## src/rtl/forwarding_control_unit.sv

```systemverilog
// ============================================================================
// forwarding_control_unit: destination-tag pipeline and operand bypass selects
// Revision: 1.0
// ============================================================================
`default_nettype none

module forwarding_control_unit #(
  parameter int ADDR_W = 5,
  parameter int CNT_W  = 16
) (
  input  logic              clk,
  input  logic              rst_n,
  input  logic              issue,
  input  logic              wr_en,
  input  logic [ADDR_W-1:0] RA,
  input  logic [ADDR_W-1:0] RB,
  input  logic [ADDR_W-1:0] RW,
  input  logic              hold,
  input  logic              flush,
  output logic [1:0]        mux_sel_A,
  output logic [1:0]        mux_sel_B,
  output logic [ADDR_W-1:0] RW_dm,
  output logic              we_dm,
  output logic [CNT_W-1:0]  fwd_count
);

  localparam logic [1:0] SEL_BANK = 2'b00;
  localparam logic [1:0] SEL_EX   = 2'b01;
  localparam logic [1:0] SEL_DM   = 2'b10;
  localparam logic [1:0] SEL_WB   = 2'b11;

  localparam logic [CNT_W-1:0] CNT_MAX = {CNT_W{1'b1}};

  logic              ex_valid_q, ex_valid_d;
  logic [ADDR_W-1:0] ex_addr_q,  ex_addr_d;
  logic              dm_valid_q, dm_valid_d;
  logic [ADDR_W-1:0] dm_addr_q,  dm_addr_d;
  logic              wb_valid_q, wb_valid_d;
  logic [ADDR_W-1:0] wb_addr_q,  wb_addr_d;
  logic [1:0]        sel_a_q,    sel_a_d;
  logic [1:0]        sel_b_q,    sel_b_d;
  logic [CNT_W-1:0]  fwd_count_q, fwd_count_d;

  // Youngest producer wins; register 0 is an ordinary forwardable address.
  function automatic logic [1:0] pick_source(
    input logic [ADDR_W-1:0] src,
    input logic              ex_v,
    input logic [ADDR_W-1:0] ex_a,
    input logic              dm_v,
    input logic [ADDR_W-1:0] dm_a,
    input logic              wb_v,
    input logic [ADDR_W-1:0] wb_a
  );
    logic [1:0] sel;
    sel = SEL_BANK;
    if (ex_v && (ex_a == src)) begin
      sel = SEL_EX;
    end else if (dm_v && (dm_a == src)) begin
      sel = SEL_DM;
    end else if (wb_v && (wb_a == src)) begin
      sel = SEL_WB;
    end
    return sel;
  endfunction

  always_comb begin
    ex_valid_d  = ex_valid_q;
    ex_addr_d   = ex_addr_q;
    dm_valid_d  = dm_valid_q;
    dm_addr_d   = dm_addr_q;
    wb_valid_d  = wb_valid_q;
    wb_addr_d   = wb_addr_q;
    sel_a_d     = sel_a_q;
    sel_b_d     = sel_b_q;
    fwd_count_d = fwd_count_q;

    if (!hold) begin
      ex_valid_d = issue & wr_en & ~flush;
      ex_addr_d  = RW;
      dm_valid_d = ex_valid_q;
      dm_addr_d  = ex_addr_q;
      wb_valid_d = dm_valid_q;
      wb_addr_d  = dm_addr_q;

      // Selects are resolved against pre-edge tags so they line up with the
      // registered bank read data on the next cycle.
      if (issue && !flush) begin
        sel_a_d = pick_source(RA, ex_valid_q, ex_addr_q, dm_valid_q, dm_addr_q,
                              wb_valid_q, wb_addr_q);
        sel_b_d = pick_source(RB, ex_valid_q, ex_addr_q, dm_valid_q, dm_addr_q,
                              wb_valid_q, wb_addr_q);
      end else begin
        sel_a_d = SEL_BANK;
        sel_b_d = SEL_BANK;
      end

      if (((sel_a_d != SEL_BANK) || (sel_b_d != SEL_BANK)) &&
          (fwd_count_q != CNT_MAX)) begin
        fwd_count_d = fwd_count_q + 1'b1;
      end
    end
  end

  always_ff @(posedge clk or negedge rst_n) begin
    if (!rst_n) begin
      ex_valid_q  <= 1'b0;
      ex_addr_q   <= '0;
      dm_valid_q  <= 1'b0;
      dm_addr_q   <= '0;
      wb_valid_q  <= 1'b0;
      wb_addr_q   <= '0;
      sel_a_q     <= SEL_BANK;
      sel_b_q     <= SEL_BANK;
      fwd_count_q <= '0;
    end else begin
      ex_valid_q  <= ex_valid_d;
      ex_addr_q   <= ex_addr_d;
      dm_valid_q  <= dm_valid_d;
      dm_addr_q   <= dm_addr_d;
      wb_valid_q  <= wb_valid_d;
      wb_addr_q   <= wb_addr_d;
      sel_a_q     <= sel_a_d;
      sel_b_q     <= sel_b_d;
      fwd_count_q <= fwd_count_d;
    end
  end

  assign mux_sel_A = sel_a_q;
  assign mux_sel_B = sel_b_q;
  assign RW_dm     = dm_addr_q;
  assign we_dm     = dm_valid_q;
  assign fwd_count = fwd_count_q;

endmodule

`default_nettype wire

```

## config.mk

```make
export PLATFORM = asap7
export DESIGN_NAME = forwarding_control_unit
export DESIGN_NICKNAME = d
export VERILOG_FILES = /design/src/rtl/forwarding_control_unit.sv
export SDC_FILE = /design/constraint.sdc
export NUM_CORES = 1
export LEC_CHECK = 0
export ABC_CLOCK_PERIOD_IN_PS = 330
export BUFFER_PORTS_ARGS = -buffer_cell BUFx2_ASAP7_75t_R
export CORE_MARGIN = 1
export CORE_UTILIZATION = 40
export CORNER = BC
export DETAILED_ROUTE_END_ITERATION = 8
export GPL_TIMING_DRIVEN = 0
export PLACE_DENSITY = 0.66
export SKIP_LAST_GASP = 1
export SLEW_MARGIN = 20
export SYNTH_ARGS = -nofsm -noshare
export SYNTH_HDL_FRONTEND = slang
export SYNTH_SLANG_ARGS = --single-unit
```

## constraint.sdc

```tcl
# times in ps, capacitances in fF
create_clock -name clk -period 330 [get_ports clk]
set_input_delay 49.5 -clock clk [delete_from_list [all_inputs] [get_ports clk]]
set_output_delay 49.5 -clock clk [all_outputs]
set_load 2 [all_outputs]
```

Yosys cells after proc, flatten, opt, wreduce, memory -nomap -nowiden
Index checks and enable logic that the tools add are counted.
{ "totals": {"ff_bits": 38, "elab_cells": 44, "in_bits": 21} }
{ "op_classes": {"n_mux": 10, "reduce_logical": 13, "add_sub_neg": 1, "n_eq_ne": 7, "n_bitwise": 4} }
{ "op_table": {"columns": ["operator", "count"], "rows": [
  ["$eq A5 B5 Y1", 6],
  ["$mux W2", 10],
  ["$add A16 B1 Y16 const B", 1],
  ["$ne A16 B16 Y1 const B", 1],
  ["$logic_and A1 B1 Y1", 8],
  ["$reduce_bool A2 Y1", 2],
  ["$and A1 B1 Y1", 2],
  ["$not A1 Y1", 2],
  ["$reduce_and A2 Y1", 1],
  ["$logic_not A1 Y1", 1],
  ["$logic_or A1 B1 Y1", 1]
]} }

Longest topological paths before layout
Gate-level depths: netlist of run 1.
{ "depth": {"depth_word": 11, "mapped_depth": 9} }

Worst setup path before layout of run 1
Ideal clock, no wire load.
{ "synth_timing": {"kind": "input to register", "start": "input RA[0]", "end": "register fwd_count_q[2], in the netlist fwd_count[2]", "setup_slack_ps": 77.9, "path_stages": 9, "setup_time_ps": 15.4, "t_arrival_ps": 236.7, "cell_sequence": "BUFx3 > XOR2x2 > AND4x1 > AO32x1 > AO22x2 > OA21x2 > BUFx6f > AND3x2 > XNOR2x1"} }
{ "synth_via": {"elab_chain_len": 11} }
{ "synth_lines": {"columns": ["item", "line", "source"], "rows": [
  ["start, declared", "15", "input logic [ADDR_W-1:0] RA,"],
  ["$eq A5 B5 Y1", "60", "end else if (wb_v && (wb_a == src)) begin"],
  ["$logic_and A1 B1 Y1", "60", null],
  ["$mux W2", "60", null],
  ["$mux W2", "58", "end else if (dm_v && (dm_a == src)) begin"],
  ["$mux W2 (*)", "56", "if (ex_v && (ex_a == src)) begin"],
  ["$mux W2 (*)", "87", "if (issue && !flush) begin"],
  ["$mux W2 (*)", "77", "if (!hold) begin"],
  ["$reduce_bool A2 Y1 (*)", "97", "if (((sel_a_d != SEL_BANK) || (sel_b_d != SEL_BANK)) &&"],
  ["$logic_or A1 B1 Y1 (*)", "97", null],
  ["$logic_and A1 B1 Y1 (*)", "97", null],
  ["$reduce_and A2 Y1 (no source line) (*)", null, null],
  ["end signal, assigned", "124", "fwd_count_q <= fwd_count_d;"],
  ["end, declared", "42", "logic [CNT_W-1:0] fwd_count_q, fwd_count_d;"]
]} }
Mark *: on every way between the ends. The rest lies on a longest branch, timed or not. The select of a mux whose other input is x is not followed.
A chain may end at the register's enable or synchronous reset.

Worst setup path in the final report of run 1
{ "layout_timing": {"start": "register fwd_count_q[2], in the netlist fwd_count[2]", "end": "register fwd_count_q[4], in the netlist fwd_count[4]"} }
{ "layout_via": {"elab_chain_len": 3} }
{ "layout_lines": {"columns": ["item"], "rows": [
  ["branches (longest 3 deep; another with $add A16 B1 Y16)"]
]} }
Several ways; the timed one is not identified.

==> results.yml, run 1 <==
outcome:
  outcome: "finished clean"
timing:
  setup_viol_count_final: 0
  period_needed_ps: 266
  max_slew_margin_pct: 61.1
  hold_viol: 0
  post-route-period-util_pct: 80.7
  worst_pin_slew_ps: 124
  slew_viol_final: 0
  fin_setup_tns_ps: 0
  worst_hold_slack_ps: 19.6
  fin_skew_ps: 4.19
  rsz0062_at_grt: "no"
  timing.fmax_ghz: 3.76
synth:
  yosys.area.top_type: "DFFASRHQNx1"
  syn_inst: 239
  synthFlopType: "DFFASRHQNx1"
  synth_compound_area_share_pct: 13.7
  syn_avg_cell_area_um2: 0.144
  yosys_warnings: 1
  syn_area_um2: 34.5
  synthXorXnorAreaFrac_pct: 16.9
  ys_seq_area_share_pct: 41.7
  synth_comb_area_leader: "simple AND/OR/NAND/NOR gates"
  ys_ff_latch: 38
  synth_area_leaders: "DFFASRHQNx1 42%, XOR2x2 9.8%, NAND2x1 5.6%, XNOR2x2 5.1%, INVx1 4.8%"
  synth.top_cell.area_share_pct: 41.7
  synthDistinctLibCells: 35
  synthAdderAreaFrac_pct: 0
  synthArstFlopShare_pct: 100
  synthSimpleGateAreaFrac_pct: 20.4
floorplan:
  start_util_pct: 40.7
  num_io_pins: 47
  coreArea_um2: 84.8
  dieArea_um2: 127
  num_rows: 34
  die-width_um: 11.3
  fp.dieH_um: 11.3
clock_network:
  cts_tree: "done"
  clk_path_buf_depth: 2
  insertion_delay_ps: 39
  cts_hold_buf: 0
  clkSlewWorstSetupHoldPaths_ps: 25
  cts_buffers: 5
  cts_sinks: 38
  cts_max_level: 2
  cts-root-buf: "BUFx2"
  cts_resized: 0
  cts_setup_buffers: 0
setup_path:
  cp-end-kind: "register"
  worstPathArrival_ps: 294
  startpoint_type: "register"
  slowest_stage: "DFFASRHQNx1"
  reg2reg_from: "fwd_count[2]$_DFFE_PN0P_"
  reg2reg_slack_ps: 64
  max_stage_delay_ps: 55
  crit_chain: "OR5x1, OR5x1, OR4x1, OA21x2, OA21x2, BUFx6f, AND3x2, XNOR2x1"
  worstSetupPathType: "register to register"
  reg2reg_depth: 8
  reg2reg_to: "fwd_count[4]$_DFFE_PN0P_"
  path_max_fanout: 10
  cp.required_ps: 357
route:
  finalWirelength_um: 635
  drcViolationCount: 0
  first_iter_violations: 38
  viasPerCell: 5.78
  via_count: 2278
  firstDrtPassIters: 4
  antenna_left: 0
  wl_per_cell_um: 1.61
placed_design:
  io_buffer_count: 43
  dp.final_hpwl_um: 500
  gp_congestion: 0.530
grt:
  grt_pass1_vias: 2306
  grt_use_total_pct: 6.49
  grt_first_pass_wirelength_um: 1040
  gr-total-overflow: 0
  grt_max_degree: 39
layout:
  areaGrowthSynthToFinish_pct: 21.3
  final_common_cell: "BUFx2"
  diodes: 0
  drive_gt1_share_pct: 40.8
  mostFrequentLayoutCells: "54 x BUFx2, 38 x DFFASRHQNx1, 38 x TIEHIx1, 38 x INVx1, 22 x NAND2x1"
  layout.nets: 347
power_and_ir_drop:
  power_leakage_nw: 23.5
  peakVddDrop_v: 0.00262
  pwr_density_cell_nw_per_um2: 10200
hold_path:
  hold_path_class: "input pin to register"
  hold_end: "ex_addr_q[3]$_DFFE_PN0N_"
  min_from: "RW[3]"
  worstHoldPathCells: 2
flow_run:
  drv_cap: 0
area by class of cell:
type | instances | area [um^2]
multi-input cells | 152 | 17.6
well taps | 68 | 1.98
repair buffers | 43 | 3.13
tie cells | 38 | 1.66
plain buffers | 8 | 0.671
clock inverters | 1 | 0.0729
flip-flops and latches | 38 | 14.4
inverters | 40 | 1.78
fillers | 471 | 42.9
clock buffers | 6 | 0.539
cell families after synthesis:
| group | Yosys count |
|---|---|
| AO/OA/AOI/OAI | 42 |
| XOR/XNOR | 36 |
| buffers and inverters | 48 |
| flip-flops | 38 |
| other | 1 |
| AND/OR/NAND/NOR | 74 |
registers in the layout (all words and copies together), names as in the netlist:
name        flops
RW_dm           5
mux_sel_A       2
mux_sel_B       2
wb_valid_q      1
wb_addr_q       5
fwd_count      16
ex_addr_q       5
we_dm           1
ex_valid_q      1
where the power goes:
part	switching, mW	internal (mW)
combinational	0.0692	0.0782
clock	0.0583	0.0359
sequential	0.0228	0.161
per-layer routing:
metal | routed length, um | up-vias | GRT usage [%] | part of all wire [%]
M7 | 0 | - | 0 | 0
M6 | 0 | 0 | 0 | 0
M5 | 32 | 0 | 2.41 | 5.0
M4 | 45 | 31 | 2.23 | 7.1
M3 | 302 | 99 | 13.1 | 48
M2 | 254 | 1237 | 14.0 | 40
M1 | - | 911 | - | -
critical path: cells and delay by family (launching register included):
kind	cells	cell delay (ps)
AOI/OAI and AO/OA	2	37
xor gates and xnor gates	1	9
buffers and inverters	1	18
DFF	1	55
and+or+nand+nor	4	132
stage by stage:
stage | cells | util (%) | instance area [um^2] | total power, mW | setup slack, ps
global placement | 387 | 48.7 | 41.2 | 0.335 | 59.5
floorplan | 276 | - | 36.1 | 0.301 | 77.9
detailed placement | 387 | 48.7 | 41.2 | 0.337 | 58.9
finish | 394 | 49.4 | 41.9 | 0.426 | 63.7
CTS | 394 | 49.4 | 41.9 | 0.429 | 64.7
global route | 394 | 49.4 | 41.9 | 0.441 | 56.3
how the worst max path moves through the flow:
| stage | depth (start not counted) | from | slack, ps | to |
|---|---|---|---|---|
| after floorplan | 9 | RA[0] | 78 | fwd_count[2]$_DFFE_PN0P_ |
| after global placement | 9 | RB[4] | 60 | fwd_count[2]$_DFFE_PN0P_ |
| after detailed placement | 9 | RB[4] | 59 | fwd_count[4]$_DFFE_PN0P_ |
| after CTS | 8 | fwd_count[2]$_DFFE_PN0P_ | 65 | fwd_count[9]$_DFFE_PN0P_ |
| after global routing | 8 | fwd_count[2]$_DFFE_PN0P_ | 56 | fwd_count[9]$_DFFE_PN0P_ |
| final | 8 | fwd_count[2]$_DFFE_PN0P_ | 64 | fwd_count[4]$_DFFE_PN0P_ |
cell usage after synthesis (2+ instances only):
| cell | n |
|---|---|
| OAI21x1 | 2 |
| AOI21x1 | 5 |
| AND3x1 | 2 |
| NOR2x1 | 9 |
| XNOR2x2 | 11 |
| INVx1 | 38 |
| OR2x2 | 4 |
| OR5x1 | 4 |
| NAND2x1 | 22 |
| AOI211x1 | 2 |
| XOR2x2 | 21 |
| AO32x1 | 3 |
| OR3x1 | 4 |
| AND5x1 | 3 |
| AND2x2 | 10 |
| INVx2 | 2 |
| AND3x2 | 4 |
| AND4x1 | 4 |
| OR4x1 | 2 |
| XNOR2x1 | 4 |
| BUFx2 | 6 |
| AND4x2 | 3 |
| AO21x1 | 8 |
| AO221x1 | 3 |
| DFFASRHQNx1 | 38 |
| OA21x2 | 16 |
Power figures use the tool's default switching activity.
==> run 2, diff against run 1 <==
ABC_CLOCK_PERIOD_IN_PS = 230   (was 330)
PLACE_DENSITY = 0.68   (was 0.66)
clock period = 230 ps   (was 330 ps; I/O delays follow)
==> run 2 against run 1 <==
Against the previous run:
- the run now ends with setup timing unresolved
- flip-flop and latch count is the same
- largest cell class unchanged
- clock power grew 79%
- count of clock-buffer cells in the layout increased by 1
- highest routed layer unchanged
- critical path depth is 1 higher
- maximum frequency grew 5.6%
- final cell count rose by 5.3%
- routed wire length increased by 5.0%
- total power increased by 60%
- register-to-register slack worse by 86 ps
- critical path type unchanged
- global-route usage rose by 0.23 points
- clock skew down 0.30 ps
- combinational power increased by 76%
==> results.yml, run 2 (synthesis results as in run 1) <==
setup_path:
  worstSetupPathType: "register to register"
  worstPathArrival_ps: 279
  cp-end-kind: "register"
  cp.required_ps: 256
  path_max_fanout: 6
  startpoint_type: "register"
route:
  via_count: 2426
  drcViolationCount: 0
  wl_per_cell_um: 1.61
  viasPerCell: 5.85
  antenna_left: 0
  wl_m2_um: 259
  wl_m3_um: 325
  finalWirelength_um: 667
  routed-wl-m4_um: 45
  routed.top_layer: "M5"
  firstDrtPassIters: 3
  first_iter_violations: 67
flow_run:
  drv_cap: 0
placed_design:
  dp_cells: 387
  gp_congestion: 0.541
  dp.final_hpwl_um: 504
  io_buffer_count: 43
timing:
  rsz0062_at_grt: "yes"
  period_needed_ps: 252
  worst_hold_slack_ps: 4.09
  max_slew_margin_pct: 61.1
  post-route-period-util_pct: 110
  setup_viol_count_final: 14
  setup_slack_ps: -22.2
  worst_pin_slew_ps: 124
  slew_viol_final: 0
  timing.fmax_ghz: 3.96
  fin_skew_ps: 3.89
  fin_setup_tns_ps: -242
  hold_viol: 0
layout:
  largest_reg_flops: 16
  drive_gt1_share_pct: 45.0
  diodes: 0
  multi_input_area_um2: 18.4
  fill_cells: 453
  fin_util_pct: 52.7
  final_common_cell: "BUFx2"
  final_cells: 415
  seqCellArea_um2: 14.4
  areaGrowthSynthToFinish_pct: 29.5
  layout.nets: 367
  mostFrequentLayoutCells: "53 x BUFx2, 38 x DFFASRHQNx1, 38 x TIEHIx1, 38 x INVx1, 22 x NAND2x1"
clock_network:
  cts_buffers: 5
  cts_max_level: 2
  clkSlewWorstSetupHoldPaths_ps: 28
  cts-root-buf: "BUFx2"
  cts_sinks: 38
  insertion_delay_ps: 40
  clk_path_buf_depth: 2
  cts_tree: "done"
floorplan:
  fp.dieH_um: 11.3
  dieArea_um2: 127
  coreArea_um2: 84.8
  start_util_pct: 40.7
  num_rows: 34
  num_io_pins: 47
  die-width_um: 11.3
grt:
  grt_use_total_pct: 6.72
  gr-total-overflow: 0
  grt_first_pass_wirelength_um: 1080
  grt_max_degree: 39
  grt_pass1_vias: 2372
outcome:
  violations: "setup timing"
  outcome: "finished with violations"
power_and_ir_drop:
  power_uw: 681
  peakVddDrop_v: 0.00355
  power_leakage_nw: 25.9
  pwr_density_cell_nw_per_um2: 15200
hold_path:
  hold_path_class: "input pin to register"
==> run 2: power breakdown <==
group          internal, mW  total, mW  switching, mW
Sequential            0.231      0.254         0.0224
Clock                0.0812      0.169         0.0876
Combinational         0.139      0.259          0.120
Total                 0.451      0.681          0.230
==> run 2: worst paths after layout <==
| kind | slack [ps] | from | endpoint | cells after the start |
|---|---|---|---|---|
| worst max-delay path | -22 | wb_addr_q[4]$_DFFE_PN0N_ | fwd_count[4]$_DFFE_PN0P_ | 9 |
| worst min-delay path | 4 | RW[2] | ex_addr_q[2]$_DFFE_PN0N_ | 2 |
| worst min register to register | 41 | fwd_count[15]$_DFFE_PN0P_ | fwd_count[15]$_DFFE_PN0P_ | 1 |
| min in group asynchronous | 14 | rst_n | fwd_count[12]$_DFFE_PN0P_ | 1 |
| max in group asynchronous | 189 | rst_n | ex_addr_q[4]$_DFFE_PN0N_ | 1 |
| worst max register to register | -22 | wb_addr_q[4]$_DFFE_PN0N_ | fwd_count[4]$_DFFE_PN0P_ | 9 |
==> run 2: cell type report <==
cell class                      count  area share, %
Tie cell                           38           3.72
Buffer                              8           1.53
Inverter                           40           3.98
Clock inverter                      1          0.196
Tap cell                           68           4.44
Sequential cell                    38           32.2
Multi-Input combinational cell    152           41.1
Clock buffer                        7           1.73
Timing Repair Buffer               63           11.1
==> run 2: stage by stage <==
step / instance area (um^2) / worst slack [ps]
2_1_floorplan: 36.1 / -14.5
3_3_place_gp: 41.2 / -27.2
3_5_place_dp: 41.2 / -28.1
4_1_cts: 44.4 / -22.7
5_1_grt: 44.7 / -30.3
6_report: 44.7 / -22.2
==> run 2: critical path, stage by stage (launching register included) <==
cell,delay (ps)
DFFASRHQNx1,57
BUFx3,19
XNOR2x2,24
OR5x1,32
AOI211x1,11
OR4x2,15
OA21x2,22
BUFx6f,17
AND3x4,22
XNOR2x1,16
==> run 2: timing repair <==
| action | CTS | global route |
|---|---|---|
| gates resized for setup | 7 | 3 |
| hold buffers | 0 | 0 |
| endpoints found under the setup margin | 15 | 16 |
| cloned | 1 | 0 |
| pin swaps | 17 | 15 |
| setup buffers | 16 | 3 |
==> run 2: per-layer routing <==
metal / vias up / global-route usage, %
M5: 0 / 2.61
M6: 0 / 0
M3: 105 / 13.6
M4: 34 / 1.74
M2: 1336 / 14.8
M1: 951 / -
M7: - / 0
==> run 3, diff against run 2 <==
CORE_UTILIZATION = 50   (was 40)
PLACE_DENSITY = 0.8   (was 0.68)
==> run 3 against run 2 <==
Against the previous run:
- the run still ends with setup timing unresolved
- clock power down 21%
- cell area down 1.5%
- maximum frequency down 0.92%
- worst hold slack better by 0.89 ps
- first-iteration DRC count is 36% lower
- largest power group unchanged
==> results.yml, run 3 (synthesis results as in run 1) <==
grt:
  grt_max_degree: 39
  gr-total-overflow: 0
  grt_pass1_vias: 2386
  grt_use_total_pct: 7.56
  grt_first_pass_wirelength_um: 1060
layout:
  postLayoutCellArea_um2: 44.0
  multi_input_area_um2: 18.0
  largest_reg_flops: 16
  final_common_cell: "BUFx2"
  areaGrowthSynthToFinish_pct: 27.5
  diodes: 0
  final_cells: 409
  layout.nets: 370
  mostFrequentLayoutCells: "53 x BUFx2, 38 x DFFASRHQNx1, 38 x TIEHIx1, 38 x INVx1, 25 x BUFx3"
  drive_gt1_share_pct: 45.3
  seqCellArea_um2: 14.4
  fin_util_pct: 65.8
  fill_cells: 394
setup_path:
  worstSetupPathType: "register to register"
  cp_top_family: "simple AND/OR/NAND/NOR gates"
  crit_chain: "BUFx3, XNOR2x2, OR5x1, AOI211x1, OR4x2, OA21x2, BUFx3, AND4x2, XNOR2x2"
  cp-end-kind: "register"
  startpoint_type: "register"
  worstPathArrival_ps: 280
  max_stage_delay_ps: 57
  cp.required_ps: 255
  cp.buffers_inverters: 2
  path_max_fanout: 5
  slowest_stage: "DFFASRHQNx1"
route:
  first_iter_violations: 43
  antenna_left: 0
  via_count: 2447
  firstDrtPassIters: 4
  viasPerCell: 5.98
  wl_per_cell_um: 1.55
  finalWirelength_um: 632
  drcViolationCount: 0
clock_network:
  clkSlewWorstSetupHoldPaths_ps: 25
  cts_buffers: 5
  insertion_delay_ps: 39
  cts_sinks: 38
  cts-root-buf: "BUFx2"
  clk_path_buf_depth: 2
  cts_max_level: 2
  cts_tree: "done"
power_and_ir_drop:
  peakVddDrop_v: 0.00346
  pwr_density_cell_nw_per_um2: 14600
  power_leakage_nw: 25.7
placed_design:
  io_buffer_count: 43
  place_ws_ps: -28.7
  postPlaceCellArea_um2: 41.0
  dp.final_hpwl_um: 485
  dp_cells: 379
  gp_congestion: 0.530
timing:
  worst_pin_slew_ps: 122
  slew_viol_final: 0
  hold_viol: 0
  timing.fmax_ghz: 3.93
  setup_slack_ps: -24.6
  period_needed_ps: 255
  max_slew_margin_pct: 61.8
  fin_skew_ps: 4.31
  setup_viol_count_final: 15
  post-route-period-util_pct: 111
  rsz0062_at_grt: "yes"
  fin_setup_tns_ps: -237
floorplan:
  num_rows: 30
  num_io_pins: 47
  fp.dieH_um: 10.3
  dieArea_um2: 106
  coreArea_um2: 66.9
  start_util_pct: 51.6
  die-width_um: 10.3
outcome:
  outcome: "finished with violations"
  violations: "setup timing"
flow_run:
  drv_cap: 0
hold_path:
  hold_path_class: "input pin to register"
[run 3: cell count changes in the layout (fill, tap and decap cells not counted)]
cell    before  now
AND3x4       4    0
BUFx3       21   25
INVx4        1    0
AND3x2       0    4
BUFx12       1    0
INVx3        0    1
BUFx6f       2    1
[run 3: worst paths after layout]
| check | start | to | slack [ps] | depth (start not counted) |
|---|---|---|---|---|
| worst max-delay path | wb_addr_q[4]$_DFFE_PN0N_ | fwd_count[7]$_DFFE_PN0P_ | -25 | 9 |
| min in group asynchronous | rst_n | ex_addr_q[4]$_DFFE_PN0N_ | 13 | 1 |
| worst max register to register | wb_addr_q[4]$_DFFE_PN0N_ | fwd_count[7]$_DFFE_PN0P_ | -25 | 9 |
| max in group asynchronous | rst_n | fwd_count[11]$_DFFE_PN0P_ | 190 | 1 |
| worst min-delay path | RW[0] | ex_addr_q[0]$_DFFE_PN0N_ | 5 | 2 |
| worst min register to register | fwd_count[15]$_DFFE_PN0P_ | fwd_count[15]$_DFFE_PN0P_ | 42 | 1 |
[run 3: power breakdown]
| part | switching (mW) | internal (mW) |
|---|---|---|
| clock network | 0.0813 | 0.0514 |
| registers | 0.0222 | 0.231 |
| logic | 0.118 | 0.137 |
[run 3: cell type report]
class,instances,area share [%]
Sequential cell,38,32.7
Clock buffer,6,1.23
Multi-Input combinational cell,152,40.8
Clock inverter,1,0.166
Tap cell,60,3.98
Buffer,8,1.56
Timing Repair Buffer,66,11.7
Tie cell,38,3.78
Inverter,40,4.04
[run 3: timing repair]
action / CTS / global route
setup buffers: 20 / 3
setup endpoints to repair: 15 / 16
hold buffers: 0 / 0
gates resized for setup: 3 / 0
pin swaps: 7 / 8
[run 3: per-stage QoR]
| step | power [mW] | hold WS [ps] |
|---|---|---|
| 2_1_floorplan | 0.433 | 17.6 |
| 3_3_place_gp | 0.479 | 39.5 |
| 3_5_place_dp | 0.482 | 40.7 |
| 4_1_cts | 0.643 | 4.02 |
| 5_1_grt | 0.662 | 2.55 |
| 6_report | 0.640 | 4.97 |
[run 3: per-layer routing]
layer | vias to the layer above | wire [um] | GRT usage (%)
M2 | 1324 | 240 | 16.1
M1 | 956 | - | -
M5 | 0 | 24 | 2.61
M7 | - | 0 | 0
M6 | 0 | 0 | 0
M4 | 33 | 51 | 2.43
M3 | 134 | 315 | 15.7
